==> src/rtl/nv_demux2_pipe.sv <==
`default_nettype none
// ============================================================================
//  Module   : nv_demux2_pipe
//  Function : 1-to-2 valid/ready stream demultiplexer with packet-locked
//             routing, one registered pipe stage per output and per-output
//             saturating beat counters.
//  Revision : 1.0  initial release
// ============================================================================
module nv_demux2_pipe #(
  parameter int DW    = 32,
  parameter int CNT_W = 16
) (
  input  logic             nvdla_core_clk,
  input  logic             nvdla_core_rst,
  input  logic             in_pvld,
  output logic             in_prdy,
  input  logic [DW-1:0]    in_pd,
  input  logic             in_last,
  input  logic             in_sel,
  output logic             out0_pvld,
  input  logic             out0_prdy,
  output logic [DW-1:0]    out0_pd,
  output logic             out0_last,
  output logic             out1_pvld,
  input  logic             out1_prdy,
  output logic [DW-1:0]    out1_pd,
  output logic             out1_last,
  input  logic             cnt_clr,
  output logic [CNT_W-1:0] out0_cnt,
  output logic [CNT_W-1:0] out1_cnt
);

  localparam logic [CNT_W-1:0] c_CNT_MAX = '1;
  localparam logic [CNT_W-1:0] c_CNT_ONE = CNT_W'(1);

  typedef enum logic [0:0] {
    ST_IDLE = 1'b0,
    ST_BUSY = 1'b1
  } state_t;

  state_t           state_q, state_d;
  logic             lock_sel_q, lock_sel_d;

  logic             w_tgt;
  logic             w_accept;
  logic [1:0]       w_rdy;
  logic [1:0]       w_pvld;
  logic [1:0]       w_last;
  logic [DW-1:0]    w_pd  [2];
  logic [CNT_W-1:0] w_cnt [2];

  assign w_rdy = {out1_prdy, out0_prdy};

  // Target selection and input acceptance; only the target stage can stall the input.
  always_comb begin
    w_tgt    = (state_q == ST_BUSY) ? lock_sel_q : in_sel;
    in_prdy  = !w_pvld[w_tgt] || w_rdy[w_tgt];
    w_accept = in_pvld && in_prdy;
  end

  // Packet lock: a non-last first beat locks the route until the last beat passes.
  always_comb begin
    state_d    = state_q;
    lock_sel_d = lock_sel_q;
    case (state_q)
      ST_IDLE: begin
        if (w_accept && !in_last) begin
          state_d    = ST_BUSY;
          lock_sel_d = in_sel;
        end
      end
      ST_BUSY: begin
        if (w_accept && in_last) begin
          state_d = ST_IDLE;
        end
      end
      default: begin
        state_d = ST_IDLE;
      end
    endcase
  end

  // Routing state register.
  always_ff @(posedge nvdla_core_clk or posedge nvdla_core_rst) begin
    if (nvdla_core_rst) begin
      state_q    <= ST_IDLE;
      lock_sel_q <= 1'b0;
    end else begin
      state_q    <= state_d;
      lock_sel_q <= lock_sel_d;
    end
  end

  genvar g;
  for (g = 0; g < 2; g++) begin : g_out
    logic             pvld_q;
    logic             last_q;
    logic [DW-1:0]    pd_q;
    logic [CNT_W-1:0] cnt_q;
    logic             w_load;
    logic             w_pop;

    assign w_load = w_accept && (w_tgt == 1'(g));
    assign w_pop  = pvld_q && w_rdy[g];

    // Output pipe stage: load wins over pop, data only changes on load.
    always_ff @(posedge nvdla_core_clk or posedge nvdla_core_rst) begin
      if (nvdla_core_rst) begin
        pvld_q <= 1'b0;
        last_q <= 1'b0;
        pd_q   <= '0;
      end else if (w_load) begin
        pvld_q <= 1'b1;
        last_q <= in_last;
        pd_q   <= in_pd;
      end else if (w_pop) begin
        pvld_q <= 1'b0;
      end
    end

    // Delivered-beat counter: clear has priority, increment saturates.
    always_ff @(posedge nvdla_core_clk or posedge nvdla_core_rst) begin
      if (nvdla_core_rst) begin
        cnt_q <= '0;
      end else if (cnt_clr) begin
        cnt_q <= '0;
      end else if (w_pop && (cnt_q != c_CNT_MAX)) begin
        cnt_q <= cnt_q + c_CNT_ONE;
      end
    end

    assign w_pvld[g] = pvld_q;
    assign w_last[g] = last_q;
    assign w_pd[g]   = pd_q;
    assign w_cnt[g]  = cnt_q;
  end

  assign out0_pvld = w_pvld[0];
  assign out0_last = w_last[0];
  assign out0_pd   = w_pd[0];
  assign out0_cnt  = w_cnt[0];
  assign out1_pvld = w_pvld[1];
  assign out1_last = w_last[1];
  assign out1_pd   = w_pd[1];
  assign out1_cnt  = w_cnt[1];

endmodule
`default_nettype wire
==> config.mk <==
export PLATFORM = asap7
export DESIGN_NAME = nv_demux2_pipe
export DESIGN_NICKNAME = d
export VERILOG_FILES = /design/src/rtl/nv_demux2_pipe.sv
export SDC_FILE = /design/constraint.sdc
export NUM_CORES = 1
export LEC_CHECK = 0
export BUFFER_PORTS_ARGS = -buffer_cell BUFx4_ASAP7_75t_R
export CAP_MARGIN = 10
export CORE_ASPECT_RATIO = 0.5
export CORE_MARGIN = 1.2
export CORE_UTILIZATION = 35
export CORNER = TC
export CTS_CLUSTER_SIZE = 14
export DETAILED_ROUTE_END_ITERATION = 6
export PLACE_DENSITY = 0.66
export SLEW_MARGIN = 20
export SYNTH_ARGS = -nofsm -noshare
export SYNTH_HDL_FRONTEND = slang
export SYNTH_SLANG_ARGS = --single-unit
==> constraint.sdc <==
# times in ps, capacitances in fF
create_clock -name nvdla_core_clk -period 380 [get_ports nvdla_core_clk]
set_clock_uncertainty 20 [all_clocks]
set_input_delay 114 -clock nvdla_core_clk [delete_from_list [all_inputs] [get_ports nvdla_core_clk]]
set_output_delay 114 -clock nvdla_core_clk [all_outputs]
set_load 1 [all_outputs]
# Word-level counts from Yosys, hierarchy flattened
# Cells that the tools add are included.
# Widths: inputs -> output; s select.
# op_classes
add_sub_neg,2
n_lt_le_gt_ge,1
eq_ne,2
muxes,16
n_bitwise,2
n_reduce_logical,17
# ops
operator,count
$mux 16,4
$add 16x1->16 const B,2
$ne 16x16->1 const B,2
$mux 1,11
$logic_and 1x1->1,9
$reduce_bool 2->1,4
$logic_not 1->1,2
$lt 1x2->1 const B,1
$not 1->1,2
$pmux 1 s2,1
$reduce_and 2->1,1
$logic_or 1x1->1,1
# totals
ff_bits,102
in_bits,40
output_inout_bits,101

# Logic depth before layout (Yosys ltp)
# Gate-level depths: netlist (run 1).
# logic_depth
ltp_word,9
depth_mapped,7
ltp_nobuf,5

# Least setup slack after synthesis (run 1)
# No wires, ideal clock.
# synth_path
kind,input-to-output
start,in in_sel
end,out in_prdy
t_arrival_ps,187.2
required_ps,246.0
setup_slack_ps,58.8
stages,3
path_buffers,0
cell_sequence,NOR2x1 -> OR4x1 -> OA21x2
# synth_between
elab_chain_cells,5
# synth_lines
element,line_no,source
start: declaration,19,"input logic in_sel,"
$mux 1 *,56,w_tgt = (state_q == ST_BUSY) ? lock_sel_q : in_sel;
$mux 1 (implied by the code) (2 in a row),57,in_prdy = !w_pvld[w_tgt] || w_rdy[w_tgt];
$logic_not 1->1,57,
$logic_or 1x1->1 *,57,
end: declaration,16,"output logic in_prdy,"
# Mark *: on every way between the ends. The rest lies on a longest branch, timed or not. The select of a mux whose other input is x is not followed.

# Final worst setup path (run 1)
# layout_path
start,reg state_q
end,out in_prdy
# layout_between
elab_chain_cells,5
# layout_lines
element,line_no,source
start: declaration,41,"state_t state_q, state_d;"
start signal: assignment,89,state_q <= state_d;
$mux 1 *,56,
$mux 1 (implied by the code) (2 in a row),57,
$logic_not 1->1,57,
$logic_or 1x1->1 *,57,
# Marked as above.

==> metrics.md, run 1 <==
| Metric | Value |
|---|---|
| Outcome | `finished, violations left` |
| Failing checks | `setup timing` |
| Hold Path Class | `reg -> reg` |
| M2 wire length | `549 µm` |
| Clock share of power | `14.2%` |
| Setup violators final | `1` |
| Synth area leader | `DFFASRHQNx1` |
| Final Critical Period | `383.1 ps` |
| FF-to-FF Start | `out0_cnt[1]` |
| Max H-tree Level | `3` |
| Crit. End Element | `primary output` |
| Crit share post-route | `100.8%` |
| XOR/XNOR Fraction of Synth Area | `2.100%` |
| Clock tree sinks | `roughly 100` |
| Hold Fails Final Rpt | `0` |
| Share of power burned in registers | `between 40% and 50%` |
| Hold Path Origin | `out0_cnt[15]` |
| Main flop type after synthesis | `DFFASRHQNx1` |
| Max-cap viol count | `0` |
| M3 WL post-DR | `708 µm` |
| WL per Instance | `around 1.8 µm` |
| Worst Tran Pin Value | `approximately 110 ps` |
| Clk root buf | `BUFx4` |
| Seq/Total Area, Yosys | `between 50% and 60%` |
| Initial DRC count | `between 100 and 150` |
| Layout cell share with drive strength beyond 1 | `37.42%` |
| Setup WS pre-CTS | `7.217 ps` |
| # IOs | `141` |
| Worst hold slack | `41.83 ps` |
| Clock slew at reported path FFs | `29 ps` |
| Clock latency on the worst-skew pair | `67 ps` |
| CTS tree | `done` |
| Asr flop ratio synth | `between 90% and 100%` |
| Number of diodes | `0` |
| Initial Utilization | `a little over a third` |
| Syn Std Cell Area | `71.52 µm²` |
| Die ar. | `282.9 µm²` |
| I/O Buffers | `140` |
| YS warnings | `1` |
| Post-synthesis simple-gate area fraction | `19.25%` |
| Setup TNS Final | `-3.115 ps` |
| FMAX | `2.610 GHz` |
| Core ar. | `195.8 µm²` |
| RSZ-0062 raised after global routing | `yes` |
| Vias/cell | `6.180` |
| DP HPWL | `between 1000 and 1500 µm` |
| Worst setup margin | `-3.115 ps` |
| Worst r2r dst | `out0_cnt[12]` |
| Top post-synthesis cells by area | `DFFASRHQNx1, OA21x2, NAND2x1` |
| CTS Buf Count | `9` |
| Main combinational cell family by area after synthesis | `simple AND/OR/NAND/NOR gates` |
| Gp weighted congestion | `about 0.54` |
| Reg2reg path depth | `5` |
| Mean area per synthesized cell | `0.1448 µm²` |
| Hold EP | `out0_cnt[15]` |
| Startpoint Class | `flop` |
| Die height | `12.51 µm` |
| Worst VDD drop | `3.330 mV` |
| Required time worst endpoint | `246 ps` |
| First-pass DRT Iterations | `4` |
| Post-synth top cells | `INVx1, DFFASRHQNx1, OA21x2` |
| Area growth syn-to-layout | `31.87%` |
| #FFs+latches synth | `102` |
| Die Width | `approximately 23 µm` |
| M4 Wirelength | `around 120 µm` |
| Remaining antenna violation count | `0` |
| DRC Markers | `0` |
| CP arrival | `249 ps` |
| CP Max Fanout | `3` |
| R2r setup slk | `37 ps` |
| Most frequent cell after synthesis | `INVx1` |
| Cell internal pwr | `0.8628 mW` |
| CTS max path bufs | `2` |
| Vias | `5037` |
| Max Slew Vio Count | `0` |
| Rows | `36` |
| CP Class | `reg -> out` |
| Cell count after synthesis | `494` |
| Pleak | `72.64 nW` |
| GR Util All Layers | `6.519%` |
| Netlist cell types | `24` |
| Power Density | `~14000 mW/mm²` |
| Yosys top cell area share | `54.07%` |
| Final nets | `about 780` |
| Switch Pwr | `0.4138 mW` |
| Vias in the first global route | `4835` |
| Compound-gate portion of the synthesized area | `15.64%` |
| First-pass GRT wire length | `2377 µm` |
| CTS Hold Bufs | `0` |
| Drt total wl | `between 1000 and 1500 µm` |
| Slew headroom | `65.78%` |
| Adder-cell share of the synthesized area | `0%` |
| Switching share of power | `32.41%` |
| Hold Path Cell Cnt | `1` |
| Largest net degree at the start of global routing | `38` |
| Comb pwr share | `45.1%` |
| GRT Residual Overflow | `0` |
==> flip-flops by register name, indices dropped and copies added (netlist names) <==
| name | count |
|---|---|
| out1_pvld | 1 |
| state_q | 1 |
| out0_last | 1 |
| lock_sel_q | 1 |
| out0_pd | 32 |
| out1_last | 1 |
| out1_pd | 32 |
| out0_cnt | 16 |
| out0_pvld | 1 |
| out1_cnt | 16 |
==> critical path, stage by stage, from the launching register on <==
cell         delay, ps
DFFASRHQNx1         67
INVx2               17
AND2x4              24
OR4x1               36
OA21x2              20
BUFx6f              17
==> power by group through the flow <==
stage | Clock [mW] | Sequential [mW] | Combinational, mW
final | 0.181 | 0.520 | 0.576
after global routing | 0.194 | 0.528 | 0.608
after CTS | 0.186 | 0.521 | 0.584
after detailed placement | 0 | 0.527 | 0.574
after global placement | 0 | 0.529 | 0.569
after floorplan | 0 | 0.517 | 0.352
==> logic make-up (layout without fill, tap and decap cells) <==
group	Yosys count	after routing
AO/OA/AOI/OAI	105	105
XOR/XNOR	9	9
buffers and inverters	129	277
AND/OR/NAND/NOR	148	148
other	1	102
flip-flops	102	102
==> final cells by class <==
cell class,instances,area [µm²]
repair buffers,155,16.05
tie cells,102,4.461
inverters,107,4.724
multi-input cells,262,26.56
well taps,72,2.100
flip-flops and latches,102,38.67
clock buffers,13,1.575
clock inverters,2,0.1604
fillers,1020,101.5
==> worst max path at each step <==
stage,depth (start not counted),to,start
finish,5,in_prdy,state_q
global route,5,in_prdy,state_q
CTS,5,in_prdy,state_q
detailed placement,5,in_prdy,in_sel
global placement,5,in_prdy,in_sel
floorplan,3,in_prdy,in_sel
==> metrics by stage <==
step	util, %	std cells	area (µm²)	total power [mW]
final	48.17	815	94.30	1.277
after global routing	48.17	815	94.30	1.330
after CTS	48.17	815	94.30	1.290
after detailed placement	47.07	798	92.16	1.102
after global placement	47.07	798	92.16	1.098
after floorplan	-	595	75.95	0.8682
==> layout by cell type, fill, tap and decap left out, types with 3 or more instances in the layout <==
cell type    instances
NOR2x1               6
OAI21x1             12
XNOR2x2              5
AND2x2              11
AOI211x1             3
AND2x4               3
BUFx3                8
OR5x1                5
OR4x1               17
DFFASRHQNx1        102
BUFx6f               8
NAND2x1             73
OR3x1               14
NOR3x1               4
BUFx4              148
OA211x2              6
OA21x2              77
XNOR2x1              4
TIEHIx1            102
AOI21x1              3
AND3x1              10
INVx1              105
AO21x1               4
OR2x2                3
==> per-layer routing <==
metal	global-route usage, %	part of all wire, %
M4	2.772	7.8
M3	13.00	48
M6	0	0
M2	13.83	37
M7	0	0
M5	2.380	7.0
==> timing repair <==
action / CTS / global route
resized for setup: 5 / 0
setup buffers: 2 / 0
pin swaps: 2 / 0
setup endpoints to repair: 1 / 1
(Power assumes the default switching activity.)
==> run 2, diff against run 1 <==
--- a/config.mk
+++ b/config.mk
@@ -5,6 +5,7 @@
 export SDC_FILE = /design/constraint.sdc
 export NUM_CORES = 1
 export LEC_CHECK = 0
+export ABC_CLOCK_PERIOD_IN_PS = 370
 export BUFFER_PORTS_ARGS = -buffer_cell BUFx4_ASAP7_75t_R
 export CAP_MARGIN = 10
 export CORE_ASPECT_RATIO = 0.5
@@ -13,7 +14,7 @@
 export CORNER = TC
 export CTS_CLUSTER_SIZE = 14
 export DETAILED_ROUTE_END_ITERATION = 6
-export PLACE_DENSITY = 0.66
+export PLACE_DENSITY = 0.64
 export SLEW_MARGIN = 20
 export SYNTH_ARGS = -nofsm -noshare
 export SYNTH_HDL_FRONTEND = slang
==> constraint.sdc (replaced) <==
# times in ps, capacitances in fF
create_clock -name nvdla_core_clk -period 370 [get_ports nvdla_core_clk]
set_clock_uncertainty 20 [all_clocks]
set_input_delay 111 -clock nvdla_core_clk [delete_from_list [all_inputs] [get_ports nvdla_core_clk]]
set_output_delay 111 -clock nvdla_core_clk [all_outputs]
set_load 1 [all_outputs]
==> metrics.md, run 2 (synthesized netlist as in run 1, its figures left out) <==
| Metric | Value |
|---|---|
| CP Launch Point | `state_q (unchanged)` |
| DP HPWL | `1133 µm (was 1120 µm)` |
| CP Class | `reg -> out (unchanged)` |
| Largest net degree at the start of global routing | `42 (was 38)` |
| Final Critical Period | `385.4 ps` |
| FMAX | `between 2 and 3 GHz` |
| Die Width | `22.62 µm (unchanged)` |
| DRC Markers | `0 (unchanged)` |
| Rows | `36 (unchanged)` |
| Vias | `5083 (was 5037)` |
| Crit share post-route | `104.2%` |
| Placed Instances | `800 (was 798)` |
| Design Power | `1.309 mW (was 1.277 mW)` |
| Hold EP | `state_q (was out0_cnt[15])` |
| Worst r2r dst | `out0_cnt[12] (unchanged)` |
| CP Max Fanout | `4 (was 3)` |
| Hold Path Cell Cnt | `2 (was 1)` |
| Die height | `12.51 µm (unchanged)` |
| Hold Fails Final Rpt | `0 (unchanged)` |
| Worst setup margin | `-15.40 ps (was -3.115 ps)` |
| Crit. End Element | `primary output (unchanged)` |
| CP max-delay cell | `DFFASRHQNx1 (unchanged)` |
| Die ar. | `282.9 µm² (unchanged)` |
| Max-cap viol count | `0 (unchanged)` |
| Most frequent cells in the layout | `BUFx4, INVx1, DFFASRHQNx1, TIEHIx1, OA21x2 (unchanged)` |
| Outcome | `finished, violations left (unchanged)` |
| Reg2reg path depth | `5 (unchanged)` |
| GRT Residual Overflow | `0 (unchanged)` |
| Hold Path Class | `in -> reg (was reg -> reg)` |
| Area growth syn-to-layout | `32.21% (was 31.87%)` |
| Clock latency on the worst-skew pair | `67 ps (about the same)` |
| RSZ-0062 raised after global routing | `yes (unchanged)` |
| CTS Buf Count | `9 (unchanged)` |
| Setup violators final | `1 (unchanged)` |
| Final nets | `782 (was 779)` |
| First-pass GRT wire length | `2454 µm (was 2377 µm)` |
| CP arrival | `254 ps (was 249 ps)` |
| Max H-tree Level | `3 (unchanged)` |
| Clock tree sinks | `102 (unchanged)` |
| Vias/cell | `6.206 (was 6.180)` |
| Clock slew at reported path FFs | `30 ps (was 29 ps)` |
| Footprint of the multi-input gates | `26.56 µm² (unchanged)` |
| Hold Path Origin | `in_last (was out0_cnt[15])` |
| Number of diodes | `0 (unchanged)` |
| Worst Tran Pin Value | `110.5 ps (was 109.5 ps)` |
| Crit-path cells | `INVx2 -> AND2x4 -> OR4x1 -> OA21x2 -> BUFx6f (unchanged)` |
| Max Slew Vio Count | `0 (unchanged)` |
| Required time worst endpoint | `239 ps (was 246 ps)` |
| Setup TNS Final | `-15.40 ps (was -3.115 ps)` |
| Layout cell share with drive strength beyond 1 | `37.75% (was 37.42%)` |
| Critical Path Max Stage Delay | `68 ps (was 67 ps)` |
| Clk root buf | `BUFx4 (unchanged)` |
| First-pass DRT Iterations | `4 (unchanged)` |
| CTS max path bufs | `2 (unchanged)` |
| # IOs | `141 (unchanged)` |
| Pleak | `73.14 nW (was 72.64 nW)` |
| Slew headroom | `65.48% (was 65.78%)` |
| Power Density | `13850 mW/mm² (was 13540 mW/mm²)` |
| CTS Hold Bufs | `0 (unchanged)` |
| Startpoint Class | `flop (unchanged)` |
| FF+latch area | `38.67 µm² (unchanged)` |
| CP top delay family | `flip-flops (unchanged)` |
| Drt total wl | `1518 µm (was 1478 µm)` |
| CTS tree | `done (unchanged)` |
| Vias in the first global route | `4958 (was 4835)` |
| Worst path bufs/invs | `2 (unchanged)` |
| Commonest non-fill, non-tap cell in the layout | `BUFx4 (unchanged)` |
| Initial DRC count | `115 (was 117)` |
| WL per Instance | `1.853 µm (was 1.813 µm)` |
| Failing checks | `setup timing (unchanged)` |
| Gp weighted congestion | `0.5412 (was 0.5399)` |
| Filler instances | `1055 (was 1020)` |
| I/O Buffers | `140 (unchanged)` |
| GR Util All Layers | `6.703% (was 6.519%)` |
| Remaining antenna violation count | `0 (unchanged)` |
| Setup WS pre-CTS | `6.606 ps (was 7.217 ps)` |
| Post-route insts no fill | `819 (was 815)` |
| Core ar. | `195.8 µm² (unchanged)` |
| FF-to-FF Start | `out0_cnt[1] (unchanged)` |
| R2r setup slk | `29 ps (was 37 ps)` |
| Worst VDD drop | `3.542 mV (was 3.330 mV)` |
| Initial Utilization | `36.53% (unchanged)` |
==> run 2: cell count changes in the layout (fill, tap and decap cells not counted), sizes merged <==
| cell | previous run | this run |
|---|---|---|
| INV | 109 | 111 |
| BUF | 168 | 170 |
==> run 2: report_power, final <==
part / total (mW) / switching, mW / leakage [nW] / internal, mW
logic: 0.593 / 0.235 / 53.3 / 0.357
clock network: 0.182 / 0.110 / 2.10 / 0.0727
registers: 0.534 / 0.0848 / 17.7 / 0.449
==> run 2: metal layers <==
| layer | wire length [µm] | up-vias | global-route usage, % | part of all wire [%] |
|---|---|---|---|---|
| M7 | 0 | - | 0 | 0 |
| M6 | 0 | 0 | 0 | 0 |
| M5 | 122 | 0 | 2.960 | 8.0 |
| M4 | 104 | 118 | 2.650 | 6.9 |
| M3 | 707 | 249 | 13.07 | 47 |
| M2 | 585 | 2780 | 14.32 | 39 |
| M1 | - | 1936 | - | - |
==> run 2: layout make-up <==
cell class | instances | area share (%)
clock inverter | 4 | 0.3701
clock buffer | 12 | 1.449
sequential | 102 | 40.89
timing repair buffer | 158 | 17.26
inverter | 107 | 4.996
multi-input combinational | 262 | 28.10
tie | 102 | 4.719
tap | 72 | 2.221
==> run 2: worst max-delay path by stage <==
stage / endpoint / slack (ps) / cells after the start
detailed placement: in_prdy / 7 / 5
floorplan: out0_cnt[12] / 50 / 5
finish: in_prdy / -15 / 5
CTS: in_prdy / -14 / 5
global route: in_prdy / -26 / 5
global placement: in_prdy / 6 / 5
==> run 2: per-stage QoR <==
| step | cell area, µm² | hold slack [ps] | util (%) |
|---|---|---|---|
| floorplan | 75.95 | 39.16 | - |
| detailed placement | 92.34 | 42.73 | 47.16 |
| global placement | 92.34 | 42.40 | 47.16 |
| global route | 94.55 | 32.70 | 48.29 |
| finish | 94.55 | 38.23 | 48.29 |
| CTS | 94.55 | 36.42 | 48.29 |
==> run 2: timing repair <==
| action | 4_1_cts | 5_1_grt |
|---|---|---|
| endpoints found under the hold margin | 0 | 0 |
| pin swaps | 2 | 0 |
| setup buffers | 3 | 0 |
| endpoints found under the setup margin | 1 | 1 |
| gates resized for setup | 5 | 0 |
